Note: the PDK is modified. The flow below ran on ASAP7 with modified .lib files, in which the cells' delays, pin capacitances and power were randomly rescaled. The results are therefore not those of the original ASAP7. The other PDK files (.lef, .gds, wire RC) are unchanged.

## src/rtl/goruntu_pkg.sv

```systemverilog
// ---------------------------------------------------------------------------
// goruntu_pkg
//   Shared constants and types for the frame-streaming controller that sits
//   between RAM1 (source pixels), the image-processing core and RAM2
//   (results).
//   PIKSEL_SAYISI : pixels per frame (320x240)
//   ADR_W         : RAM address width, 2**ADR_W >= PIKSEL_SAYISI
//   VERI_W        : pixel width
//   gonder_durum_e: send-side FSM state encoding
// ---------------------------------------------------------------------------
package goruntu_pkg;

    localparam int PIKSEL_SAYISI = 76800;
    localparam int ADR_W         = 17;
    localparam int VERI_W        = 8;

    typedef enum logic [2:0] {
        BOSTA     = 3'd0,
        OKU       = 3'd1,
        BEKLE     = 3'd2,
        GONDER    = 3'd3,
        SON_BEKLE = 3'd4,
        BITTI     = 3'd5
    } gonder_durum_e;

endpackage

```

## src/rtl/goruntu_akis_denetleyici_piksel_yazici.sv

```systemverilog
// ---------------------------------------------------------------------------
// piksel_yazici
//   RAM2 write path. Every valid core result is written, in arrival order,
//   to the next RAM2 address while the frame has room. A result arriving
//   once the frame is full is dropped and flagged through the sticky
//   fazla_o bit. The core has no backpressure, so a result is either taken
//   in the cycle it is presented or lost.
//
//   clk_i, rst_i    : clock, asynchronous active-high reset
//   temizle_i       : accepted frame start; clears counter and fazla_o
//   etkin_i         : frame in progress (results are only taken then)
//   gecerli_i       : core result valid
//   veri_i          : core result data
//   yazilan_o       : number of results written this frame
//   fazla_o         : sticky, result seen after frame was full
//   ram2_*_o        : registered RAM2 write port
// ---------------------------------------------------------------------------
module piksel_yazici #(
    parameter int PIKSEL_SAYISI = goruntu_pkg::PIKSEL_SAYISI,
    parameter int ADR_W         = goruntu_pkg::ADR_W,
    parameter int VERI_W        = goruntu_pkg::VERI_W
) (
    input  logic              clk_i,
    input  logic              rst_i,
    input  logic              temizle_i,
    input  logic              etkin_i,
    input  logic              gecerli_i,
    input  logic [VERI_W-1:0] veri_i,
    output logic [ADR_W:0]    yazilan_o,
    output logic              fazla_o,
    output logic              ram2_en_o,
    output logic              ram2_we_o,
    output logic [ADR_W-1:0]  ram2_addr_o,
    output logic [VERI_W-1:0] ram2_veri_o
);
    import goruntu_pkg::*;

    localparam logic [ADR_W:0] TAM = (ADR_W+1)'(PIKSEL_SAYISI);
    localparam logic [ADR_W:0] BIR = (ADR_W+1)'(1);

    logic [ADR_W:0]    yazilan_q,   yazilan_d;
    logic              fazla_q,     fazla_d;
    logic              ram2_en_q,   ram2_en_d;
    logic              ram2_we_q,   ram2_we_d;
    logic [ADR_W-1:0]  ram2_addr_q, ram2_addr_d;
    logic [VERI_W-1:0] ram2_veri_q, ram2_veri_d;
    logic              yer_var;

    always_comb begin
        yazilan_d   = yazilan_q;
        fazla_d     = fazla_q;
        ram2_en_d   = 1'b0;
        ram2_we_d   = 1'b0;
        ram2_addr_d = ram2_addr_q;
        ram2_veri_d = ram2_veri_q;
        yer_var     = (yazilan_q < TAM);

        if (temizle_i) begin
            yazilan_d = '0;
            fazla_d   = 1'b0;
        end else if (etkin_i && gecerli_i) begin
            if (yer_var) begin
                ram2_en_d   = 1'b1;
                ram2_we_d   = 1'b1;
                ram2_addr_d = yazilan_q[ADR_W-1:0];
                ram2_veri_d = veri_i;
                yazilan_d   = yazilan_q + BIR;
            end else begin
                // frame already full: drop the result, remember it
                fazla_d = 1'b1;
            end
        end
    end

    always_ff @(posedge clk_i or posedge rst_i) begin
        if (rst_i) begin
            yazilan_q   <= '0;
            fazla_q     <= 1'b0;
            ram2_en_q   <= 1'b0;
            ram2_we_q   <= 1'b0;
            ram2_addr_q <= '0;
            ram2_veri_q <= '0;
        end else begin
            yazilan_q   <= yazilan_d;
            fazla_q     <= fazla_d;
            ram2_en_q   <= ram2_en_d;
            ram2_we_q   <= ram2_we_d;
            ram2_addr_q <= ram2_addr_d;
            ram2_veri_q <= ram2_veri_d;
        end
    end

    assign yazilan_o   = yazilan_q;
    assign fazla_o     = fazla_q;
    assign ram2_en_o   = ram2_en_q;
    assign ram2_we_o   = ram2_we_q;
    assign ram2_addr_o = ram2_addr_q;
    assign ram2_veri_o = ram2_veri_q;

endmodule

```

## src/rtl/goruntu_akis_denetleyici.sv

```systemverilog
// ---------------------------------------------------------------------------
// goruntu_akis_denetleyici
//   Streams one frame: reads pixels from RAM1, hands them to the processing
//   core over valid/ready, and lets piksel_yazici store the core results in
//   RAM2. Reports busy, done, missing-result and overflow status.
//
//   clk_i, rst_i          : clock, asynchronous active-high reset
//   baslat_i              : start pulse, honoured in BOSTA and BITTI only
//   mesgul_o              : frame in progress
//   son_o                 : frame complete (level until next start)
//   eksik_o               : core finished with results missing (sticky)
//   fazla_o               : result arrived after frame full (sticky)
//   ram1_en_o/addr_o      : RAM1 read port, data on ram1_veri_i one cycle later
//   islem_en_o            : core enable
//   islem_veri_o/gecerli_o: pixel to core, islem_hazir_i accepts it
//   islem_veri_i/gecerli_i: core result (no backpressure)
//   islem_bitti_i         : core reports frame finished
//   ram2_*_o              : RAM2 write port
//
//   state     | meaning
//   ----------+---------------------------------------------------------
//   BOSTA     | idle after reset, waiting for start
//   OKU       | RAM1 read issued for pixel okunan
//   BEKLE     | RAM1 latency cycle, data captured on exit
//   GONDER    | pixel offered to core until accepted
//   SON_BEKLE | all pixels sent, waiting for all results or core finish
//   BITTI     | frame done, status held, waiting for next start
// ---------------------------------------------------------------------------
module goruntu_akis_denetleyici #(
    parameter int PIKSEL_SAYISI = goruntu_pkg::PIKSEL_SAYISI,
    parameter int ADR_W         = goruntu_pkg::ADR_W,
    parameter int VERI_W        = goruntu_pkg::VERI_W
) (
    input  logic              clk_i,
    input  logic              rst_i,
    input  logic              baslat_i,
    output logic              mesgul_o,
    output logic              son_o,
    output logic              eksik_o,
    output logic              fazla_o,
    output logic              ram1_en_o,
    output logic [ADR_W-1:0]  ram1_addr_o,
    input  logic [VERI_W-1:0] ram1_veri_i,
    output logic              islem_en_o,
    output logic [VERI_W-1:0] islem_veri_o,
    output logic              islem_gecerli_o,
    input  logic              islem_hazir_i,
    input  logic [VERI_W-1:0] islem_veri_i,
    input  logic              islem_gecerli_i,
    input  logic              islem_bitti_i,
    output logic              ram2_en_o,
    output logic              ram2_we_o,
    output logic [ADR_W-1:0]  ram2_addr_o,
    output logic [VERI_W-1:0] ram2_veri_o
);
    import goruntu_pkg::*;

    localparam logic [ADR_W:0] TAM     = (ADR_W+1)'(PIKSEL_SAYISI);
    localparam logic [ADR_W:0] SON_IDX = (ADR_W+1)'(PIKSEL_SAYISI - 1);
    localparam logic [ADR_W:0] BIR     = (ADR_W+1)'(1);

    gonder_durum_e     durum_q,      durum_d;
    logic [ADR_W:0]    okunan_q,     okunan_d;
    logic [ADR_W:0]    gonderilen_q, gonderilen_d;
    logic              mesgul_q,     mesgul_d;
    logic              son_q,        son_d;
    logic              eksik_q,      eksik_d;
    logic              ram1_en_q,    ram1_en_d;
    logic [ADR_W-1:0]  ram1_addr_q,  ram1_addr_d;
    logic              islem_en_q,   islem_en_d;
    logic [VERI_W-1:0] islem_veri_q, islem_veri_d;
    logic              gecerli_q,    gecerli_d;

    logic              basla;
    logic [ADR_W:0]    yazilan;

    assign basla = baslat_i && ((durum_q == BOSTA) || (durum_q == BITTI));

    piksel_yazici #(
        .PIKSEL_SAYISI (PIKSEL_SAYISI),
        .ADR_W         (ADR_W),
        .VERI_W        (VERI_W)
    ) u_piksel_yazici (
        .clk_i       (clk_i),
        .rst_i       (rst_i),
        .temizle_i   (basla),
        .etkin_i     (mesgul_q),
        .gecerli_i   (islem_gecerli_i),
        .veri_i      (islem_veri_i),
        .yazilan_o   (yazilan),
        .fazla_o     (fazla_o),
        .ram2_en_o   (ram2_en_o),
        .ram2_we_o   (ram2_we_o),
        .ram2_addr_o (ram2_addr_o),
        .ram2_veri_o (ram2_veri_o)
    );

    always_comb begin
        durum_d      = durum_q;
        okunan_d     = okunan_q;
        gonderilen_d = gonderilen_q;
        mesgul_d     = mesgul_q;
        son_d        = son_q;
        eksik_d      = eksik_q;
        ram1_en_d    = ram1_en_q;
        ram1_addr_d  = ram1_addr_q;
        islem_en_d   = islem_en_q;
        islem_veri_d = islem_veri_q;
        gecerli_d    = gecerli_q;

        case (durum_q)
            BOSTA, BITTI: begin
                if (baslat_i) begin
                    // first read goes out with the start, so address 0 is
                    // already on the RAM1 port in the first OKU cycle
                    durum_d      = OKU;
                    mesgul_d     = 1'b1;
                    islem_en_d   = 1'b1;
                    son_d        = 1'b0;
                    eksik_d      = 1'b0;
                    ram1_en_d    = 1'b1;
                    ram1_addr_d  = '0;
                    okunan_d     = BIR;
                    gonderilen_d = '0;
                end
            end
            OKU: begin
                durum_d   = BEKLE;
                ram1_en_d = 1'b0;
            end
            BEKLE: begin
                durum_d      = GONDER;
                islem_veri_d = ram1_veri_i;
                gecerli_d    = 1'b1;
            end
            GONDER: begin
                if (islem_hazir_i) begin
                    gecerli_d    = 1'b0;
                    gonderilen_d = gonderilen_q + BIR;
                    // okunan guard keeps reads inside the frame even if the
                    // two counters were ever to disagree
                    if ((gonderilen_q == SON_IDX) || (okunan_q >= TAM)) begin
                        durum_d = SON_BEKLE;
                    end else begin
                        durum_d     = OKU;
                        ram1_en_d   = 1'b1;
                        ram1_addr_d = okunan_q[ADR_W-1:0];
                        okunan_d    = okunan_q + BIR;
                    end
                end
            end
            SON_BEKLE: begin
                // a full frame takes priority over a simultaneous finish
                if (yazilan == TAM) begin
                    durum_d    = BITTI;
                    son_d      = 1'b1;
                    mesgul_d   = 1'b0;
                    islem_en_d = 1'b0;
                end else if (islem_bitti_i) begin
                    durum_d    = BITTI;
                    son_d      = 1'b1;
                    eksik_d    = 1'b1;
                    mesgul_d   = 1'b0;
                    islem_en_d = 1'b0;
                end
            end
            default: begin
                durum_d    = BOSTA;
                mesgul_d   = 1'b0;
                islem_en_d = 1'b0;
                ram1_en_d  = 1'b0;
                gecerli_d  = 1'b0;
            end
        endcase
    end

    always_ff @(posedge clk_i or posedge rst_i) begin
        if (rst_i) begin
            durum_q      <= BOSTA;
            okunan_q     <= '0;
            gonderilen_q <= '0;
            mesgul_q     <= 1'b0;
            son_q        <= 1'b0;
            eksik_q      <= 1'b0;
            ram1_en_q    <= 1'b0;
            ram1_addr_q  <= '0;
            islem_en_q   <= 1'b0;
            islem_veri_q <= '0;
            gecerli_q    <= 1'b0;
        end else begin
            durum_q      <= durum_d;
            okunan_q     <= okunan_d;
            gonderilen_q <= gonderilen_d;
            mesgul_q     <= mesgul_d;
            son_q        <= son_d;
            eksik_q      <= eksik_d;
            ram1_en_q    <= ram1_en_d;
            ram1_addr_q  <= ram1_addr_d;
            islem_en_q   <= islem_en_d;
            islem_veri_q <= islem_veri_d;
            gecerli_q    <= gecerli_d;
        end
    end

    assign mesgul_o        = mesgul_q;
    assign son_o           = son_q;
    assign eksik_o         = eksik_q;
    assign ram1_en_o       = ram1_en_q;
    assign ram1_addr_o     = ram1_addr_q;
    assign islem_en_o      = islem_en_q;
    assign islem_veri_o    = islem_veri_q;
    assign islem_gecerli_o = gecerli_q;

endmodule

```

## config.mk

```make
export PLATFORM = asap7
export DESIGN_NAME = goruntu_akis_denetleyici
export DESIGN_NICKNAME = d
export VERILOG_FILES = /design/src/rtl/goruntu_pkg.sv /design/src/rtl/goruntu_akis_denetleyici_piksel_yazici.sv /design/src/rtl/goruntu_akis_denetleyici.sv
export SDC_FILE = /design/constraint.sdc
export NUM_CORES = 1
export LEC_CHECK = 0
export BUFFER_PORTS_ARGS = -buffer_cell BUFx2_ASAP7_75t_R
export CORE_MARGIN = 2
export CORE_UTILIZATION = 44
export CORNER = TC
export DETAILED_ROUTE_END_ITERATION = 10
export PLACE_DENSITY = 0.7
export SLEW_MARGIN = 40
export SYNTH_ARGS = -nofsm -noshare
export SYNTH_HDL_FRONTEND = slang
export SYNTH_HIERARCHICAL = 1
export SYNTH_MINIMUM_KEEP_SIZE = 0
export SYNTH_SLANG_ARGS = --single-unit
export TC_NLDM_LIB_FILES = /design/modified/asap7sc7p5t_AO_RVT_TT_nldm_211120.lib /design/modified/asap7sc7p5t_INVBUF_RVT_TT_nldm_220122.lib /design/modified/asap7sc7p5t_OA_RVT_TT_nldm_211120.lib /design/modified/asap7sc7p5t_SIMPLE_RVT_TT_nldm_211120.lib /design/modified/asap7sc7p5t_SEQ_RVT_TT_nldm_220123.lib
```

## constraint.sdc

```tcl
# times in ps, capacitances in fF
create_clock -name clk_i -period 1060 [get_ports clk_i]
set_input_delay 106 -clock clk_i [delete_from_list [all_inputs] [get_ports clk_i]]
set_output_delay 106 -clock clk_i [all_outputs]
set_load 0.5 [all_outputs]
```

## asap7_excerpts/config.mk

```make
# Some lines of asap7/config.mk
# The design's config.mk overrides what is set with ?=.
export DONT_USE_CELLS          = *x1p*_ASAP7* *xp*_ASAP7*
export DONT_USE_CELLS          += SDF* ICG*
export IO_PLACER_H             ?= M4
export IO_PLACER_V             ?= M5
export PLACE_DENSITY ?= 0.60
export MIN_ROUTING_LAYER       ?= M2
export MIN_CLK_ROUTING_LAYER   ?= M4
export MAX_ROUTING_LAYER       ?= M7
```

## asap7_excerpts/tech.lef

```lef
# Some lines of asap7/lef/asap7_tech_1x_201209.lef
LAYER M2
  TYPE ROUTING ;
  DIRECTION HORIZONTAL ;
  WIDTH 0.018 ;
  PITCH 0.045 0.036 ;
END M2
LAYER M3
  TYPE ROUTING ;
  DIRECTION VERTICAL ;
  PITCH 0.036 ;
  WIDTH 0.018 ;
END M3
LAYER M4
  TYPE ROUTING ;
  DIRECTION HORIZONTAL ;
  PITCH 0.048 ;
  WIDTH 0.024 ;
END M4
LAYER M5
  TYPE ROUTING ;
  DIRECTION VERTICAL ;
  PITCH 0.048 ;
  WIDTH 0.024 ;
END M5
LAYER M6
  TYPE ROUTING ;
  DIRECTION HORIZONTAL ;
  PITCH 0.064 ;
  WIDTH 0.032 ;
END M6
LAYER M7
  TYPE ROUTING ;
  DIRECTION VERTICAL ;
  PITCH 0.064 ;
  WIDTH 0.032 ;
  TYPE ROUTING ;
  DIRECTION VERTICAL ;
END M7
# Some lines of asap7/lef/asap7sc7p5t_28_R_1x_220121a.lef
SITE asap7sc7p5t
  CLASS CORE ;
  SIZE 0.054 BY 0.270 ;
END asap7sc7p5t
```

## asap7_excerpts/setRC.tcl

```tcl
# Some lines of asap7/setRC.tcl
# Resistance in kohm and capacitance in fF, per um of wire. Final timing uses extracted values instead.
set_layer_rc -layer M2 -resistance 4.62311E-02 -capacitance 1.84542E-01
set_layer_rc -layer M3 -resistance 3.63251E-02 -capacitance 1.53955E-01
set_layer_rc -layer M4 -resistance 2.03083E-02 -capacitance 1.89434E-01
set_layer_rc -layer M5 -resistance 1.93005E-02 -capacitance 1.71593E-01
set_layer_rc -layer M6 -resistance 1.18619E-02 -capacitance 1.76146E-01
set_layer_rc -layer M7 -resistance 1.25311E-02 -capacitance 1.47030E-01
set_wire_rc -signal -resistance 3.23151E-02 -capacitance 1.73323E-01
set_wire_rc -clock -resistance 5.13971E-02 -capacitance 1.44549E-01
```

## asap7_excerpts/modified/cells.lib

```liberty
/* modified .lib: these are not the original PDK's values */
/* An excerpt, not the whole library; the values are the modified ones that the flow read. Cells:
   for some kinds of gate, the type with the most total area after synthesis of run 1. Some cells of
   the worst setup path after layout of run 1 are included. Delay tables are given for some arcs of
   that path, cut to the rows and columns near its slews and loads. Of an arc's conditions, only
   those that set its delay on the path are kept. Further tables are examples, with their first few
   index points only. All files have the units and conditions of the first. Other cells, attributes
   and tables are omitted. */
/* /design/modified/asap7sc7p5t_AO_RVT_TT_nldm_211120.lib (modified) */
library (asap7sc7p5t_AO_RVT_TT_nldm_211120) {
  delay_model : table_lookup;
  capacitive_load_unit (1,ff);
  leakage_power_unit : "1pW";
  time_unit : "1ps";
  voltage_unit : "1V";
  input_threshold_pct_fall : 50;
  input_threshold_pct_rise : 50;
  nom_voltage : 0.7;
  output_threshold_pct_fall : 50;
  output_threshold_pct_rise : 50;
  slew_lower_threshold_pct_fall : 10;
  slew_lower_threshold_pct_rise : 10;
  slew_upper_threshold_pct_fall : 90;
  slew_upper_threshold_pct_rise : 90;
  lu_table_template (delay_template_7x7_x1) {
    variable_1 : input_net_transition;
    variable_2 : total_output_net_capacitance;
  }
  cell (AOI21x1_ASAP7_75t_R) {
    area : 0.11664;
    leakage_power () {
      value : 85.0625;
    }
    pin (Y) {
      direction : output;
      function : "(!A1 * !B) + (!A2 * !B)";
      timing () {
        related_pin : "A1";
        timing_sense : negative_unate;
        timing_type : combinational;
        cell_rise (delay_template_7x7_x1) {
          index_1 ("5, 10, 20");
          index_2 ("0.36, 0.72, 1.44");
          values ( \
            "13.9808, 16.5954, 21.6192", \
            "16.1148, 18.7046, 23.7585", \
            "19.2989, 22.4165, 28.0328" \
          );
        }
      }
    }
    pin (A1) {
      direction : input;
      capacitance : 1.04577;
    }
    pin (A2) {
      direction : input;
      capacitance : 0.905492;
    }
    pin (B) {
      direction : input;
      capacitance : 1.06631;
    }
  }
}
/* /design/modified/asap7sc7p5t_INVBUF_RVT_TT_nldm_220122.lib (modified) */
library (asap7sc7p5t_INVBUF_RVT_TT_nldm_211120) {
  lu_table_template (delay_template_7x7_x1) {
    variable_1 : input_net_transition;
    variable_2 : total_output_net_capacitance;
  }
  power_lut_template (power_template_7x7_x1) {
    variable_1 : input_transition_time;
    variable_2 : total_output_net_capacitance;
  }
  cell (BUFx10_ASAP7_75t_R) {
    area : 0.20412;
    pin (Y) {
      direction : output;
      function : "A";
      timing () {
        related_pin : "A";
        timing_sense : positive_unate;
        timing_type : combinational;
        cell_fall (delay_template_7x7_x1) {
          index_1 ("40, 80");
          index_2 ("5.76, 11.52, 23.04, 46.08");
          values ( \
            "54.0098, 58.7256, 66.4284, 79.7799", \
            "70.7981, 75.9419, 84.0887, 97.7189" \
          );
        }
      }
    }
    pin (A) {
      direction : input;
      capacitance : 1.19487;
    }
  }
  cell (BUFx2_ASAP7_75t_R) {
    area : 0.0729;
    leakage_power () {
      value : 155.526;
    }
    pin (Y) {
      direction : output;
      function : "A";
    }
    pin (A) {
      direction : input;
      capacitance : 0.528936;
    }
  }
  cell (INVx1_ASAP7_75t_R) {
    area : 0.04374;
    leakage_power () {
      value : 49.624;
    }
    pin (Y) {
      direction : output;
      function : "!A";
      internal_power () {
        related_pin : "A";
        rise_power (power_template_7x7_x1) {
          index_1 ("5, 10, 20");
          index_2 ("0.72, 1.44, 2.88");
          values ( \
            "0.14346, 0.147213, 0.149749", \
            "0.13716, 0.140701, 0.141785", \
            "0.134951, 0.137189, 0.141639" \
          );
        }
      }
    }
    pin (A) {
      direction : input;
      capacitance : 0.657124;
    }
  }
  cell (INVx2_ASAP7_75t_R) {
    area : 0.05832;
    pin (Y) {
      direction : output;
      function : "!A";
      timing () {
        related_pin : "A";
        timing_sense : negative_unate;
        timing_type : combinational;
        cell_fall (delay_template_7x7_x1) {
          index_1 ("80, 160, 320");
          index_2 ("2.88, 5.76");
          values ( \
            "27.0292, 38.5158", \
            "35.562, 51.2216", \
            "45.9411, 67.9516" \
          );
        }
      }
    }
    pin (A) {
      direction : input;
      capacitance : 1.26438;
    }
  }
}
/* /design/modified/asap7sc7p5t_OA_RVT_TT_nldm_211120.lib (modified) */
library (asap7sc7p5t_OA_RVT_TT_nldm_211120) {
  lu_table_template (delay_template_7x7_x1) {
    variable_1 : input_net_transition;
    variable_2 : total_output_net_capacitance;
  }
  power_lut_template (power_template_7x7_x1) {
    variable_1 : input_transition_time;
    variable_2 : total_output_net_capacitance;
  }
  cell (OA21x2_ASAP7_75t_R) {
    area : 0.10206;
    leakage_power () {
      value : 165.374;
    }
    pin (Y) {
      direction : output;
      function : "(A1 * B) + (A2 * B)";
      timing () {
        related_pin : "A2";
        timing_sense : positive_unate;
        timing_type : combinational;
        cell_rise (delay_template_7x7_x1) {
          index_1 ("40, 80");
          index_2 ("1.44, 2.88");
          values ( \
            "31.3716, 35.2426", \
            "38.6476, 42.548" \
          );
        }
      }
      internal_power () {
        related_pin : "B";
        when : "(!A1 * A2)";
        rise_power (power_template_7x7_x1) {
          index_1 ("5, 10");
          index_2 ("1.44, 2.88, 5.76");
          values ( \
            "0.147604, 0.154736, 0.161973", \
            "0.144457, 0.151375, 0.158796" \
          );
        }
      }
    }
    pin (A1) {
      direction : input;
      capacitance : 0.471481;
    }
    pin (A2) {
      direction : input;
      capacitance : 0.497157;
    }
    pin (B) {
      direction : input;
      capacitance : 0.486756;
    }
  }
}
/* /design/modified/asap7sc7p5t_SIMPLE_RVT_TT_nldm_211120.lib (modified) */
library (asap7sc7p5t_SIMPLE_RVT_TT_nldm_211120) {
  lu_table_template (delay_template_7x7_x1) {
    variable_1 : input_net_transition;
    variable_2 : total_output_net_capacitance;
  }
  cell (AND2x4_ASAP7_75t_R) {
    area : 0.1458;
    pin (Y) {
      direction : output;
      function : "(A * B)";
      timing () {
        related_pin : "A";
        timing_sense : positive_unate;
        timing_type : combinational;
        cell_rise (delay_template_7x7_x1) {
          index_1 ("40, 80, 160, 320");
          index_2 ("5.76, 11.52, 23.04");
          values ( \
            "37.165, 45.0339, 59.6681", \
            "43.9161, 51.9235, 66.6454", \
            "52.7882, 60.9143, 75.7158", \
            "63.6337, 72.1337, 87.1367" \
          );
        }
      }
    }
    pin (A) {
      direction : input;
      capacitance : 0.920538;
    }
    pin (B) {
      direction : input;
      capacitance : 0.887775;
    }
  }
  cell (AND3x1_ASAP7_75t_R) {
    area : 0.08748;
    leakage_power () {
      value : 68.5168;
    }
    pin (Y) {
      direction : output;
      function : "(A * B * C)";
    }
    pin (A) {
      direction : input;
      capacitance : 0.53078;
    }
    pin (B) {
      direction : input;
      capacitance : 0.497714;
    }
    pin (C) {
      direction : input;
      capacitance : 0.497061;
    }
  }
  cell (NAND2x1_ASAP7_75t_R) {
    area : 0.08748;
    leakage_power () {
      value : 75.7255;
    }
    pin (Y) {
      direction : output;
      function : "(!A) + (!B)";
    }
    pin (A) {
      direction : input;
      capacitance : 0.881263;
    }
    pin (B) {
      direction : input;
      capacitance : 0.881395;
    }
  }
  cell (NAND3x1_ASAP7_75t_R) {
    area : 0.16038;
    pin (Y) {
      direction : output;
      function : "(!A) + (!B) + (!C)";
      timing () {
        related_pin : "C";
        timing_sense : negative_unate;
        timing_type : combinational;
        cell_rise (delay_template_7x7_x1) {
          index_1 ("5, 10, 20");
          index_2 ("0.72, 1.44");
          values ( \
            "22.6427, 27.4128", \
            "25.2572, 30.1486", \
            "31.0961, 35.7699" \
          );
        }
      }
    }
    pin (A) {
      direction : input;
      capacitance : 1.15129;
    }
    pin (B) {
      direction : input;
      capacitance : 1.12169;
    }
    pin (C) {
      direction : input;
      capacitance : 1.07512;
    }
  }
  cell (NOR2x1_ASAP7_75t_R) {
    area : 0.08748;
    leakage_power () {
      value : 51.6996;
    }
    pin (Y) {
      direction : output;
      function : "(!A * !B)";
      timing () {
        related_pin : "A";
        timing_sense : negative_unate;
        timing_type : combinational;
        cell_rise (delay_template_7x7_x1) {
          index_1 ("5, 10, 20");
          index_2 ("0.72, 1.44, 2.88");
          values ( \
            "9.97086, 12.985, 18.923", \
            "11.5862, 14.6242, 20.593", \
            "14.151, 17.5314, 23.5323" \
          );
        }
      }
    }
    pin (A) {
      direction : input;
      capacitance : 1.1015;
    }
    pin (B) {
      direction : input;
      capacitance : 1.1189;
    }
  }
  cell (OR3x1_ASAP7_75t_R) {
    area : 0.08748;
    leakage_power () {
      value : 106.689;
    }
    pin (Y) {
      direction : output;
      function : "(A) + (B) + (C)";
      timing () {
        related_pin : "A";
        timing_sense : positive_unate;
        timing_type : combinational;
        cell_rise (delay_template_7x7_x1) {
          index_1 ("5, 10, 20");
          index_2 ("0.72, 1.44, 2.88");
          values ( \
            "19.9571, 24.5475, 33.2711", \
            "22.4706, 27.0524, 35.7897", \
            "26.7831, 31.376, 40.1229" \
          );
        }
      }
    }
    pin (A) {
      direction : input;
      capacitance : 0.425886;
    }
    pin (B) {
      direction : input;
      capacitance : 0.398205;
    }
    pin (C) {
      direction : input;
      capacitance : 0.398411;
    }
  }
  cell (TIEHIx1_ASAP7_75t_R) {
    area : 0.04374;
    leakage_power () {
      value : 0.938211;
    }
    pin (H) {
      direction : output;
      function : "1";
    }
  }
  cell (XNOR2x2_ASAP7_75t_R) {
    area : 0.16038;
    leakage_power () {
      value : 191.595;
    }
    pin (Y) {
      direction : output;
      function : "(A * B) + (!A * !B)";
      timing () {
        related_pin : "B";
        timing_sense : negative_unate;
        timing_type : combinational;
        when : "!A";
        cell_fall (delay_template_7x7_x1) {
          index_1 ("80, 160, 320");
          index_2 ("1.44, 2.88");
          values ( \
            "53.0481, 57.0593", \
            "61.8282, 65.8544", \
            "73.8223, 77.8122" \
          );
        }
      }
    }
    pin (A) {
      direction : input;
      capacitance : 0.739218;
    }
    pin (B) {
      direction : input;
      capacitance : 0.714664;
    }
  }
}
/* /design/modified/asap7sc7p5t_SEQ_RVT_TT_nldm_220123.lib (modified) */
library (asap7sc7p5t_SEQ_RVT_TT_nldm_220123) {
  lu_table_template (delay_template_7x7) {
    variable_1 : input_net_transition;
    variable_2 : total_output_net_capacitance;
  }
  power_lut_template (passive_power_template_7x1) {
    variable_1 : input_transition_time;
  }
  cell (DFFASRHQNx1_ASAP7_75t_R) {
    area : 0.37908;
    leakage_power () {
      value : 288.555;
    }
    pin (QN) {
      direction : output;
      function : "IQN";
      timing () {
        related_pin : "CLK";
        timing_sense : non_unate;
        timing_type : rising_edge;
        cell_rise (delay_template_7x7) {
          index_1 ("10, 20, 40");
          index_2 ("5.76, 11.52");
          values ( \
            "88.1139, 114.578", \
            "91.7747, 118.261", \
            "97.8549, 124.315" \
          );
        }
      }
    }
    pin (CLK) {
      direction : input;
      capacitance : 0.476786;
      internal_power () {
        when : "(!D * !RESETN * !SETN * !QN)";
        rise_power (passive_power_template_7x1) {
          index_1 ("5, 10, 20");
          values ( \
            "0.229632, 0.227133, 0.222936" \
          );
        }
      }
    }
    pin (D) {
      direction : input;
      capacitance : 0.578529;
    }
    pin (RESETN) {
      direction : input;
      capacitance : 0.761984;
    }
    pin (SETN) {
      direction : input;
      capacitance : 1.11183;
    }
    ff (IQN,IQNN) {
      clear : "!SETN";
      clocked_on : "CLK";
      next_state : "!D";
      preset : "!RESETN";
    }
  }
}
```

The following results are with the modified .lib, not the original.
* Word-level counts from Yosys, hierarchy flattened *
Cells that the tools add are included.
Widths: inputs -> output; s select.

storage, ports and cells
  register bits after elaboration = 114
  bits in latches = 0
  memory bits (writable) = 0
  ROM bits = 0
  bits of input ports = 22
  output and inout bits = 59
  word-level logic and storage cells = 103
  memories = 0

cells by class
  add/subtract/negate cells = 3
  multiply operators = 0
  divide/modulo/power cells = 0
  $lt $le $gt $ge = 2
  equality and inequality tests = 14
  shift-type cells = 0
  muxes and demuxes = 41
  bitwise operators = 4
  reductions and logical operators = 24

operators by type and width
  kind                   count
  $mux 18                8
  $pmux 18 s2            2
  $add 18x1->18 const B  3
  $mux 17                3
  $eq 18x17->1 const B   2
  $pmux 17 s2            1
  $ge 18x17->1 const B   1
  $lt 18x17->1 const B   1
  $mux 1                 16
  $mux 3                 5
  $pmux 3 s5             1
  $reduce_and 3->1       5
  $ne 2x2->1 const B     6
  $reduce_and 4->1       3
  $pmux 1 s3             3
  $reduce_bool 2->1      4
  $eq 3x2->1 const B     2
  $eq 3x3->1 const B     2
  $reduce_and 2->1       3
  $not 1->1              4
  $pmux 1 s2             2
  $reduce_or 2->1        2
  $reduce_or 4->1        1
  $eq 3x1->1 const B     1
  other kinds (5)        7

* Logic depth before layout (Yosys ltp) *
Gate-level depths: netlist of run 1.

  depth in word-level cells = 5
  gate-level depth with buffers = 10
  gate-level depth less buffers = 7

* Hierarchy *
Netlist of run 1, hierarchy kept.

by module, submodules not included
  module                    times used  cells an instance  area each (µm²)  sequential area each (µm²)
  goruntu_akis_denetleyici  1           375                54.442           26.157
  piksel_yazici             1           244                35.007           17.059

* Worst setup path after synthesis of run 1 *
OpenSTA, ideal clock, no wires.

  path type = register -> register
  start = register durum_q[0]
  end = register u_piksel_yazici.yazilan_q[2] (netlist: u_piksel_yazici/yazilan_o[2])
  library setup time = 21.0 ps
  data arrival time = 528.9 ps
  data required time = 1039.0 ps
  slack = 510.1 ps
  stages on the path, launching flop included = 11
  path buffers = 5
  cells stage by stage = DFFASRHQNx1 BUFx2 XNOR2x2 NAND3x1 BUFx2 INVx1 BUFx2 INVx1 BUFx2 OA211x2 BUFx3

between the ends
  word-level cells in the longest chain between the ends = 5
  elaborated cells between the ends (all ways) = 8

RTL lines
  item                                           RTL line                                      text
  start, declared                                goruntu_akis_denetleyici.sv:62                gonder_durum_e durum_q, durum_d;
  start signal, assigned                         goruntu_akis_denetleyici.sv:191               durum_q <= durum_d;
  $eq 3x3->1 or $logic_not 3->1 (tied branches)  goruntu_akis_denetleyici.sv:77                assign basla = baslat_i && ((durum_q == BOSTA) || (durum_q == BITTI));
  $logic_or 1x1->1 *                             goruntu_akis_denetleyici.sv:77
  $logic_and 1x1->1 *                            goruntu_akis_denetleyici.sv:77
  named net basla                                goruntu_akis_denetleyici.sv:74                logic basla;
  $reduce_bool 2->1 (no source line)             n/a
  $reduce_and 2->1 (no source line)              n/a
  end signal, assigned                           goruntu_akis_denetleyici_piksel_yazici.sv:84  yazilan_q <= yazilan_d;
  end, declared                                  goruntu_akis_denetleyici_piksel_yazici.sv:41  logic [ADR_W:0] yazilan_q, yazilan_d;

Mark *: on every way through the listed nets, which the timed path passes. The rest lies on a longest branch.
A chain may end at the register's enable or synchronous reset.

* Worst setup path in the final report of run 1 *
  start = register durum_q[0]
  end = register u_piksel_yazici.ram2_veri_q[0] (netlist: u_piksel_yazici/ram2_veri_o[0])

between the ends
  word-level cells in the longest chain between the ends = 5
  elaborated cells between the ends (all ways) = 6

RTL lines
  item                                           RTL line                                      text
  $eq 3x3->1 or $logic_not 3->1 (tied branches)  goruntu_akis_denetleyici.sv:77
  $logic_or 1x1->1 *                             goruntu_akis_denetleyici.sv:77
  $logic_and 1x1->1 *                            goruntu_akis_denetleyici.sv:77
  named net basla                                goruntu_akis_denetleyici.sv:74
  $not 1->1 (no source line) *                   n/a
  $reduce_and 3->1 (no source line) *            n/a
  end signal, assigned                           goruntu_akis_denetleyici_piksel_yazici.sv:89  ram2_veri_q <= ram2_veri_d;
  end, declared                                  goruntu_akis_denetleyici_piksel_yazici.sv:46  logic [VERI_W-1:0] ram2_veri_q, ram2_veri_d;

Marks and branches as above.

* The excerpt's cells in the synthesized netlist of run 1 *
cells by type
  library cell      count  area (µm²)
  DFFASRHQNx1       114    43.215
  OA21x2            46     4.695
  INVx1             104    4.549
  OR3x1             40     3.499
  BUFx2             30     2.187
  AOI21x1           18     2.100
  AND3x1            23     2.012
  NOR2x1            19     1.662
  NAND2x1           17     1.487
  XNOR2x2           7      1.123
  NAND3x1           2      0.321
  AND2x4            2      0.292
  TIEHIx1           2      0.087
  INVx2             1      0.058
  other types (25)  194    22.162
  all cells         619    89.448

* Worst setup path after layout of run 1, arc by arc *
With extracted wires. A load is pins plus wire; the timer also models wire resistance, so a delay can differ from the table's value at that load.

launch
  path type = register -> register
  launch clock arrival = 138.9 ps

arcs
  library cell  timing arc  edge in and out  wire delay to the input (ps)  slew at the input (ps)  fanout  output load (fF)  cell delay (ps)
  DFFASRHQNx1   CLK->QN     rise->rise       0.0                           23.7                    15      10.80             114.8
  XNOR2x2       B->Y        rise->fall       2.3                           120.9                   1       1.08              56.5
  NAND3x1       C->Y        fall->rise       0.1                           13.9                    1       0.66              27.1
  BUFx3         A->Y        rise->rise       0.0                           48.0                    30      20.75             83.8
  INVx2         A->Y        rise->fall       3.0                           108.8                   3       4.06              35.3
  BUFx10        A->Y        fall->fall       0.3                           43.8                    17      14.69             61.3
  INVx1         A->Y        fall->rise       3.6                           32.6                    14      9.08              58.8
  AND2x4        A->Y        rise->rise       0.8                           102.6                   26      21.54             62.8
  OA21x2        A2->Y       rise->rise       10.5                          78.4                    1       0.70              36.3

end of the path
  data arrival time = 696.3 ps
  data required time = 1177.3 ps
  slack = 481.0 ps

The following results are with the modified .lib, not the original.
==> out/qor.yml, run 1 <==
place:
  place_inst: 877
  post-place-ws_ps: 433
  gp_congestion: 0.561
  dp_hpwl_mm: 1.26
  port_buffers: 80
logic_synthesis:
  synthFlopType: "DFFASRHQNx1"
  netlist_area_sq_um: 89.4
  seq_area_frac_synth: 0.483
  synthArstFlopShare: 1.00
  syn-instance-count: 619
  avgSynthCellArea_sq_um: 0.145
  ys_types: 39
  yosysWarningCount: 33
  ys_ff_latch: 114
timing:
  timing.final.ws_setup_ps: 481
  finalCriticalPeriod_ps: 579
  min_period_over_period: 0.546
  fmax_mhz: 1730
  drv_slew: 0
  setup_tns_ps: 0
  finalSetupViolations: 0
  finClkSkew_ps: 7.45
  worst_pin_slew_ps: 170
  hold_viol: 0
  maxSlewHeadroom: 0.469
  rsz0062_at_grt: "no"
route:
  wl_per_cell_microns: 1.87
  dr.pass1.iters: 4
  drc_errors: 0
  routed_wl_mm: 1.72
  vias: 6235
  drtIter0Drc: 154
  vias_per_cell: 6.81
  ant_nets: 0
clocking:
  cts_buffer_depth: 2
  cts-root-buf: "BUFx4"
  clk_pin_slew_ps: 24
  cts_tree: "built"
  numCtsBuffers: 17
  clkLatencyLatePin_ps: 140
  ctsResizeCount: 0
  htree_num_levels: 4
  cts.sinks: 114
finish:
  fin_util: 0.536
  area_growth_pct: 19.4
  final_cell_mix: "DFFASRHQNx1 (114), TIEHIx1 (114), INVx1 (101)"
  diodes: 0
  fin_nets: 822
  fill_cells: 1066
  drive_gt1_frac: 0.309
  final_cells: 916
global_route:
  grt_max_degree: 52
  grt_use_total: 0.0624
  grt_pass1_wl_mm: 2.77
  grt-ovfl-total: 0
  grt_pass1_vias: 5563
floorplanning:
  start_util: 0.449
  ios: 81
  die_area_sq_um: 333
  row_count: 52
  coreArea_sq_um: 199
  die_y_microns: 18.3
  die_x_microns: 18.3
flow_run:
  cap_violations: 0
worst_setup_path:
  cp-start-kind: "flop"
  crit_fanout: 30
  cp_data_required_time_ps: 1177
  cp.arrival_ps: 696
  critPathKind: "reg2reg"
  worst_setup_path_end_kind: "flop"
outcome:
  status: "complete, no violations"
pwr:
  leakage_nw: 75.1
  powerDensity_nw_per_um2: 4800
  worst_ir_drop_vdd_v: 0.00131
worst_hold_path:
  hold_class: "in2reg"
==> timing repair <==
item / CTS / global route
hold endpoints to repair: 18 / 2
hold buffers: 1 / 1
setup buffers: 0 / 0
setup endpoints to repair: 0 / 0
==> cell usage after synthesis (7+ instances only) <==
| cell | count | area [sq um] |
|---|---|---|
| NAND2x1 | 17 | 1.49 |
| AND3x1 | 23 | 2.01 |
| BUFx3 | 9 | 0.787 |
| BUFx2 | 30 | 2.19 |
| OA21x2 | 46 | 4.69 |
| XNOR2x2 | 7 | 1.12 |
| AO21x1 | 19 | 1.66 |
| OA211x2 | 19 | 2.22 |
| OR5x1 | 15 | 1.75 |
| OAI21x1 | 29 | 3.38 |
| AOI21x1 | 18 | 2.10 |
| OR2x2 | 25 | 2.19 |
| NOR2x1 | 19 | 1.66 |
| DFFASRHQNx1 | 114 | 43.2 |
| OR3x1 | 40 | 3.50 |
| OAI22x1 | 10 | 1.46 |
| INVx1 | 104 | 4.55 |
| OR4x1 | 19 | 1.94 |
| AND2x2 | 12 | 1.05 |
==> report_power, final <==
part	switching, W	internal [W]
Sequential	0.0000300	0.000133
Clock	0.0000543	0.000105
Combinational	0.0000925	0.0000974
Total	0.000177	0.000336
==> metrics by stage <==
stage	power (W)	area, sq um	hold slack, ps
finish	0.000513	107	21.3
global route	0.000535	107	11.7
CTS	0.000512	105	17.2
detailed placement	0.000353	100	61.1
global placement	0.000346	99.2	60.8
floorplan	0.000319	94.3	58.6
==> registers in the layout (all words and copies together) (netlist names) <==
| signal | cells |
|---|---|
| ram1_en_o | 1 |
| ram1_addr_o | 17 |
| islem_gecerli_o | 1 |
| gonderilen_q | 18 |
| u_piksel_yazici/yazilan_o | 18 |
| durum_q | 3 |
| u_piksel_yazici/ram2_addr_o | 17 |
| u_piksel_yazici/ram2_veri_o | 8 |
| u_piksel_yazici/fazla_o | 1 |
| eksik_o | 1 |
| son_o | 1 |
| islem_veri_o | 8 |
| islem_en_o | 1 |
| u_piksel_yazici/ram2_we_o | 1 |
| okunan_q | 18 |
==> routing by layer <==
layer  routed length (microns)  share of wire  vias up  track usage
M1                           -              -     2329            -
M5                          65          0.038        0       0.0228
M3                         804           0.47      342        0.115
M4                         163          0.095       69       0.0254
M2                         683           0.40     3495        0.144
M6                           0              0        0            0
M7                           0              0        -            0
==> cells by family after synthesis <==
family	count (synthesis)	synth area share
AO/OA/AOI/OAI	154	0.200
XOR/XNOR	10	0.0183
buffers and inverters	152	0.0988
flip-flops	114	0.483
other	2	0.000978
AND/OR/NAND/NOR	187	0.199
==> final timing paths <==
check	startpoint	endpoint	slack (ps)	cells after the start
max	durum_q[0]	u_piksel_yazici/ram2_veri_o[0]	481	8
min	ram1_veri_i[7]	islem_veri_o[7]	21	3
max reg2reg	durum_q[0]	u_piksel_yazici/ram2_veri_o[0]	481	8
min reg2reg	ram1_addr_o[5]	ram1_addr_o[5]	59	1
max in group asynchronous	rst_i	durum_q[1]	737	7
min in group asynchronous	rst_i	u_piksel_yazici/ram2_addr_o[8]	37	4
==> worst max-delay path: stages, from the launching register on <==
cell         delay, ps
DFFASRHQNx1        115
XNOR2x2             56
NAND3x1             27
BUFx3               84
INVx2               35
BUFx10              61
INVx1               59
AND2x4              63
OA21x2              36
==> layout make-up <==
| type | count | area (sq um) | share of cell area |
|---|---|---|---|
| sequential | 114 | 43.2 | 0.404 |
| tap | 104 | 3.03 | 0.0284 |
| timing repair buffer | 97 | 8.46 | 0.0791 |
| multi-input combinational | 351 | 37.3 | 0.349 |
| tie | 114 | 4.99 | 0.0467 |
| inverter | 105 | 4.67 | 0.0437 |
| clock inverter | 8 | 0.554 | 0.00519 |
| clock buffer | 23 | 4.62 | 0.0433 |
(Power assumes the default switching activity.)
==> inputs of run 2 (changes only) <==
--- a/config.mk
+++ b/config.mk
@@ -5,12 +5,13 @@
 export SDC_FILE = /design/constraint.sdc
 export NUM_CORES = 1
 export LEC_CHECK = 0
+export ABC_AREA = 1
 export BUFFER_PORTS_ARGS = -buffer_cell BUFx2_ASAP7_75t_R
 export CORE_MARGIN = 2
 export CORE_UTILIZATION = 44
 export CORNER = TC
 export DETAILED_ROUTE_END_ITERATION = 10
-export PLACE_DENSITY = 0.7
+export PLACE_DENSITY = 0.71
 export SLEW_MARGIN = 40
 export SYNTH_ARGS = -nofsm -noshare
 export SYNTH_HDL_FRONTEND = slang
==> constraint.sdc (replaced) <==
# times in ps, capacitances in fF
create_clock -name clk_i -period 510 [get_ports clk_i]
set_input_delay 51 -clock clk_i [delete_from_list [all_inputs] [get_ports clk_i]]
set_output_delay 51 -clock clk_i [all_outputs]
set_load 0.5 [all_outputs]
The following results are with the modified .lib, not the original.
==> run 2 against run 1 <==
  * Count of clock-buffer cells in the layout decreased by 5
  * Largest power group unchanged
  * Worst hold slack lost 14 ps
  * Critical path type unchanged
  * Combinational power grew to 2.7 times the previous value
  * Utilization is 0.23 points higher
  * Worst setup slack worse by 450 ps
  * Routed wire length grew 16%
  * Die area rose by 15%
  * Final cell count grew 28%
  * Sequential cell count did not move
  * Non-clock buffer count is 50 higher
==> out/qor.yml, run 2 <==
clocking:
  ctsResizeCount: 0
  clk_pin_slew_ps: 29
  cts_buffer_depth: 2
  numCtsBuffers: 17
  cts-root-buf: "BUFx4"
  cts.sinks: 114
  postCtsSetupBuffers: 0
  clkLatencyLatePin_ps: 143
  cts_tree: "built"
  htree_num_levels: 4
  ctsHoldBuffers: 48
route:
  drtIter0Drc: 100
  wl_per_cell_microns: 1.69
  routed_wl_mm: 1.98
  dr.pass1.iters: 3
  vias_per_cell: 6.23
  ant_nets: 0
  drc_errors: 0
  vias: 7338
logic_synthesis:
  seq_area_frac_synth: 0.405
  syn-instance-count: 812
  synth_area_leaders: "DFFASRHQNx1 (40%), OAI21x1 (20%), INVx1 (7.5%), NOR2x1 (7.0%), NAND2x1 (4.4%)"
  synthArstFlopShare: 1.00
  synth.top_cell.area_share: 0.405
  netlist_area_sq_um: 107
  avgSynthCellArea_sq_um: 0.132
  yosysMostFrequentCell: "OAI21x1"
  yosysTopAreaCell: "DFFASRHQNx1"
  yosysWarningCount: 33
  ys_top_cells_by_count: "OAI21x1 (187), INVx1 (183), DFFASRHQNx1 (114), NOR2x1 (86), NAND2x1 (54)"
  synthFlopType: "DFFASRHQNx1"
  ys_ff_latch: 114
  ys_types: 33
finish:
  final_cells: 1177
  final_common_cell: "OAI21x1"
  design_area_sq_um: 128
  fill_cells: 1234
  fin_nets: 1072
  area_growth_pct: 20.2
  diodes: 0
  drive_gt1_frac: 0.230
  final_cell_mix: "OAI21x1 (187), INVx1 (181), BUFx2 (128)"
worst_setup_path:
  cp.arrival_ps: 597
  cp-start-kind: "flop"
  worst_setup_path_end_kind: "flop"
  critPathKind: "reg2reg"
  r2r_end: "u_piksel_yazici/yazilan_o[12]"
  r2r_start: "durum_q[2]"
  reg2reg_slack_ps: 31
  crit_fanout: 12
  cp_data_required_time_ps: 627
  r2r_cells: 11
worst_hold_path:
  holdPathStages: 3
  hold_class: "in2reg"
  min_to: "u_piksel_yazici/ram2_we_o"
  hp-start: "baslat_i"
floorplanning:
  ios: 81
  coreArea_sq_um: 239
  row_count: 57
  die_area_sq_um: 383
  die_x_microns: 19.6
  start_util: 0.448
  die_y_microns: 19.6
timing:
  setup_tns_ps: 0
  worst_pin_slew_ps: 176
  drv_slew: 0
  finClkSkew_ps: 9.27
  finalCriticalPeriod_ps: 479
  rsz0062_at_grt: "no"
  hold_viol: 0
  fmax_mhz: 2090
  finalSetupViolations: 0
  min_period_over_period: 0.940
  maxSlewHeadroom: 0.450
place:
  gp_congestion: 0.553
  dp_hpwl_mm: 1.44
  port_buffers: 80
  dpl_cell_area_sq_um: 118
  place_inst: 1097
global_route:
  grt_use_total: 0.0645
  grt-ovfl-total: 0
  grt_pass1_wl_mm: 3.34
  grt_max_degree: 46
  grt_pass1_vias: 6801
outcome:
  status: "complete, no violations"
pwr:
  worst_ir_drop_vdd_v: 0.00386
  leakage_nw: 88.7
  powerDensity_nw_per_um2: 9100
flow_run:
  cap_violations: 0
run 2: cell count changes after synthesis, moves of 9 or more:
cell	previous run	this run
AOI21x1	18	2
INVx1	104	183
INVx2	1	10
NAND2x1	17	54
NOR2x1	19	86
NOR3x1	4	15
OA211x2	19	1
OA21x2	46	5
OAI21x1	29	187
OR2x2	25	3
OR3x1	40	3
OR4x1	19	2
OR5x1	15	0
XOR2x2	1	13
run 2: cell type report:
type                       instances  area [sq um]  share of cell area
clock buffer                      18          3.81              0.0296
clock inverter                    14          2.99              0.0233
inverter                         196          8.95              0.0697
multi-input combinational        460          49.8               0.388
sequential                       114          43.2               0.337
tap                              114          3.32              0.0259
tie                              114          4.99              0.0388
timing repair buffer             147          11.3              0.0881
run 2: stage by stage:
| stage | hold WS, ps | utilization | power (W) | setup WS (ps) |
|---|---|---|---|---|
| after global routing | 0.791 | 0.538 | 0.00122 | 9.76 |
| after detailed placement | 61.8 | 0.495 | 0.000823 | 34.7 |
| after floorplan | 55.1 | - | 0.000766 | 18.0 |
| final | 6.85 | 0.538 | 0.00117 | 30.7 |
| after global placement | 61.9 | 0.494 | 0.000814 | 58.7 |
| after CTS | 2.89 | 0.538 | 0.00117 | 31.6 |
run 2: how the worst max path moves through the flow:
| stage | startpoint | endpoint | slack (ps) | depth (start not counted) |
|---|---|---|---|---|
| final | durum_q[2] | u_piksel_yazici/yazilan_o[12] | 31 | 11 |
| after floorplan | durum_q[2] | u_piksel_yazici/yazilan_o[0] | 18 | 13 |
| after detailed placement | durum_q[2] | u_piksel_yazici/yazilan_o[12] | 35 | 11 |
| after global routing | durum_q[2] | u_piksel_yazici/yazilan_o[12] | 10 | 11 |
| after CTS | durum_q[2] | u_piksel_yazici/yazilan_o[12] | 32 | 11 |
| after global placement | durum_q[0] | ram1_addr_o[1] | 59 | 10 |
run 2: cell families after synthesis:
| family | share of synthesized area |
|---|---|
| flops | 0.405 |
| simple gates | 0.204 |
| buf+inv | 0.128 |
| other cells | 0.000819 |
| xor+xnor | 0.0210 |
| compound gates | 0.241 |
run 2: metal layers:
| layer | up-vias | wire (microns) | track usage |
|---|---|---|---|
| M1 | 2867 | - | - |
| M3 | 306 | 998 | 0.131 |
| M7 | - | 0 | 0 |
| M4 | 70 | 146 | 0.0217 |
| M2 | 4095 | 789 | 0.146 |
| M6 | 0 | 0 | 0 |
| M5 | 0 | 49 | 0.0158 |
run 2: where the power goes:
group / internal (W) / switching (W) / total (W)
Combinational: 0.000188 / 0.000332 / 0.000520
Clock: 0.000200 / 0.000147 / 0.000347
Sequential: 0.000240 / 0.0000608 / 0.000301
Total: 0.000628 / 0.000539 / 0.00117
run 2: worst max-delay path, cell delays in order, from the launching register on:
cell and delay (ps):
DFFASRHQNx1 82, BUFx3 53, NOR2x1 21, NOR2x1 26, AND2x2 60, INVx1 33
OAI21x1 38, BUFx6f 53, BUFx4f 45, NOR2x1 15, INVx1 14, OAI21x1 9
==> inputs of run 3 (changes only) <==
--- a/config.mk
+++ b/config.mk
@@ -11,6 +11,7 @@
 export CORE_UTILIZATION = 44
 export CORNER = TC
 export DETAILED_ROUTE_END_ITERATION = 10
+export MAX_ROUTING_LAYER = M5
 export PLACE_DENSITY = 0.71
 export SLEW_MARGIN = 40
 export SYNTH_ARGS = -nofsm -noshare
The following results are with the modified .lib, not the original.
==> run 3 against run 2 <==
  * First-iteration DRC count decreased by 3.0%
  * Die area unchanged
  * Via count decreased by 0.49%
  * Highest routed layer unchanged
  * Clock power increased by 3%
  * Maximum frequency decreased by 0.65%
  * Global-route usage increased by 2.0 points
  * Worst hold slack improved by 1.8 ps
  * Utilization decreased by 0.18 points
  * Non-clock buffer count decreased by 1
==> out/qor.yml, run 3 (synthesized netlist as in run 2, its figures left out) <==
global_route:
  grt_pass1_vias: 6926
  grt_pass1_wl_mm: 3.35
  grt_use_total: 0.0848
  grt_max_degree: 46
  grt-ovfl-total: 0
finish:
  fin_nets: 1071
  area_growth_pct: 19.8
  final_common_cell: "OAI21x1"
  seq_area_sq_um: 43.2
  final_cell_mix: "OAI21x1 (187), INVx1 (181), BUFx2 (129)"
  drive_gt1_frac: 0.229
  fill_cells: 1241
  final_cells: 1176
  multiInputGateArea_sq_um: 49.8
  diodes: 0
route:
  ant_nets: 0
  drc_errors: 0
  wl_m3_mm: 1.00
  vias_per_cell: 6.21
  routed_wl_mm: 1.99
  wl_per_cell_microns: 1.69
  m2_length_microns: 771
  drtIter0Drc: 97
  vias: 7302
  dr.pass1.iters: 4
  route.m4.wl_microns: 155
flow_run:
  cap_violations: 0
clocking:
  cts_tree: "built"
  cts_buffer_depth: 2
  htree_num_levels: 4
  ctsHoldBuffers: 48
  postCtsSetupBuffers: 0
  cts-root-buf: "BUFx4"
  ctsResizeCount: 0
  numCtsBuffers: 17
  cts.sinks: 114
  clk_pin_slew_ps: 26
  clkLatencyLatePin_ps: 142
floorplanning:
  coreArea_sq_um: 239
  row_count: 57
  die_area_sq_um: 383
  ios: 81
  die_x_microns: 19.6
  start_util: 0.448
  die_y_microns: 19.6
pwr:
  pwr-share-clk: 0.305
  p_sw_frac: 0.453
  p_switching_w: 0.000531
  powerDensity_nw_per_um2: 9160
  power_frac_seq: 0.256
  leakage_nw: 89.4
  comb_power_share: 0.439
  intPower_w: 0.000641
  worst_ir_drop_vdd_v: 0.00404
timing:
  setup_tns_ps: 0
  finalCriticalPeriod_ps: 482
  maxSlewHeadroom: 0.470
  rsz0062_at_grt: "no"
  worst_pin_slew_ps: 170
  min_period_over_period: 0.946
  fmax_mhz: 2070
  finalSetupViolations: 0
  hold_viol: 0
  drv_slew: 0
  finClkSkew_ps: 9.29
place:
  dp_hpwl_mm: 1.45
  port_buffers: 80
  place_inst: 1095
  gp_congestion: 0.585
worst_setup_path:
  crit_fanout: 12
  cp_num_buf_inv: 5
  cp-start-kind: "flop"
  cp_slowest_cell: "DFFASRHQNx1"
  cp.arrival_ps: 598
  max_stage_delay_ps: 101
  cpLargestDelayFamily: "buffers and inverters"
  critPathKind: "reg2reg"
  path_cells: "INVx1 > OAI21x1 > NOR2x1 > AND2x2 > INVx1 > OAI21x1 > BUFx6f > BUFx4f > NOR2x1 > INVx1 > OAI21x1"
  cp_data_required_time_ps: 625
  worst_setup_path_end_kind: "flop"
worst_hold_path:
  hold_class: "in2reg"
outcome:
  status: "complete, no violations"
## run 3: worst reg2reg max path, stage delays in order (launching register included)
cell and delay, ps:
DFFASRHQNx1 101, INVx1 32, OAI21x1 21, NOR2x1 26
AND2x2 61, INVx1 39, OAI21x1 36, BUFx6f 53
BUFx4f 49, NOR2x1 18, INVx1 14, OAI21x1 9
## run 3: cell type report
class                           instances  share of cell area
Clock buffer                           19              0.0332
Clock inverter                         13              0.0165
Inverter                              196              0.0700
Multi-Input combinational cell        460               0.389
Sequential cell                       114               0.338
Tap cell                              114              0.0260
Tie cell                              114              0.0390
Timing Repair Buffer                  146              0.0885
## run 3: worst paths after layout
path / from / slack [ps] / cells after the start / endpoint
worst max register to register: durum_q[2] / 28 / 11 / u_piksel_yazici/yazilan_o[8]
worst min register to register: okunan_q[14] / 60 / 1 / ram1_addr_o[14]
max in group asynchronous: rst_i / 323 / 5 / okunan_q[15]
worst max-delay path: durum_q[2] / 28 / 11 / u_piksel_yazici/yazilan_o[8]
worst min-delay path: ram1_veri_i[4] / 9 / 4 / islem_veri_o[4]
min in group asynchronous: rst_i / 19 / 4 / u_piksel_yazici/ram2_addr_o[13]
## run 3: routing by layer
metal | vias up | GRT usage | share of wire
M7 | - | - | 0
M2 | 4057 | 0.147 | 0.39
M4 | 71 | 0.0239 | 0.078
M5 | 0 | 0.0175 | 0.030
M1 | 2865 | - | -
M3 | 309 | 0.130 | 0.50
M6 | 0 | - | 0
## run 3: power by group through the flow
stage | clock, W | sequential (W) | combinational, W
CTS | 0.000359 | 0.000301 | 0.000519
floorplan | 0 | 0.000287 | 0.000479
global route | 0.000371 | 0.000305 | 0.000547
global placement | 0 | 0.000306 | 0.000501
finish | 0.000357 | 0.000300 | 0.000514
detailed placement | 0 | 0.000306 | 0.000511
## run 3: per-stage QoR
step                power [W]  hold slack (ps)   util  instance area (sq um)  setup slack, ps
floorplan            0.000766             55.1      -                    112             18.0
global placement     0.000807             62.9  0.494                    118             46.6
detailed placement   0.000817             61.9  0.495                    118             38.8
CTS                   0.00118             2.48  0.536                    128             32.6
global route          0.00122             2.08  0.536                    128             12.9
finish                0.00117             8.62  0.536                    128             27.5
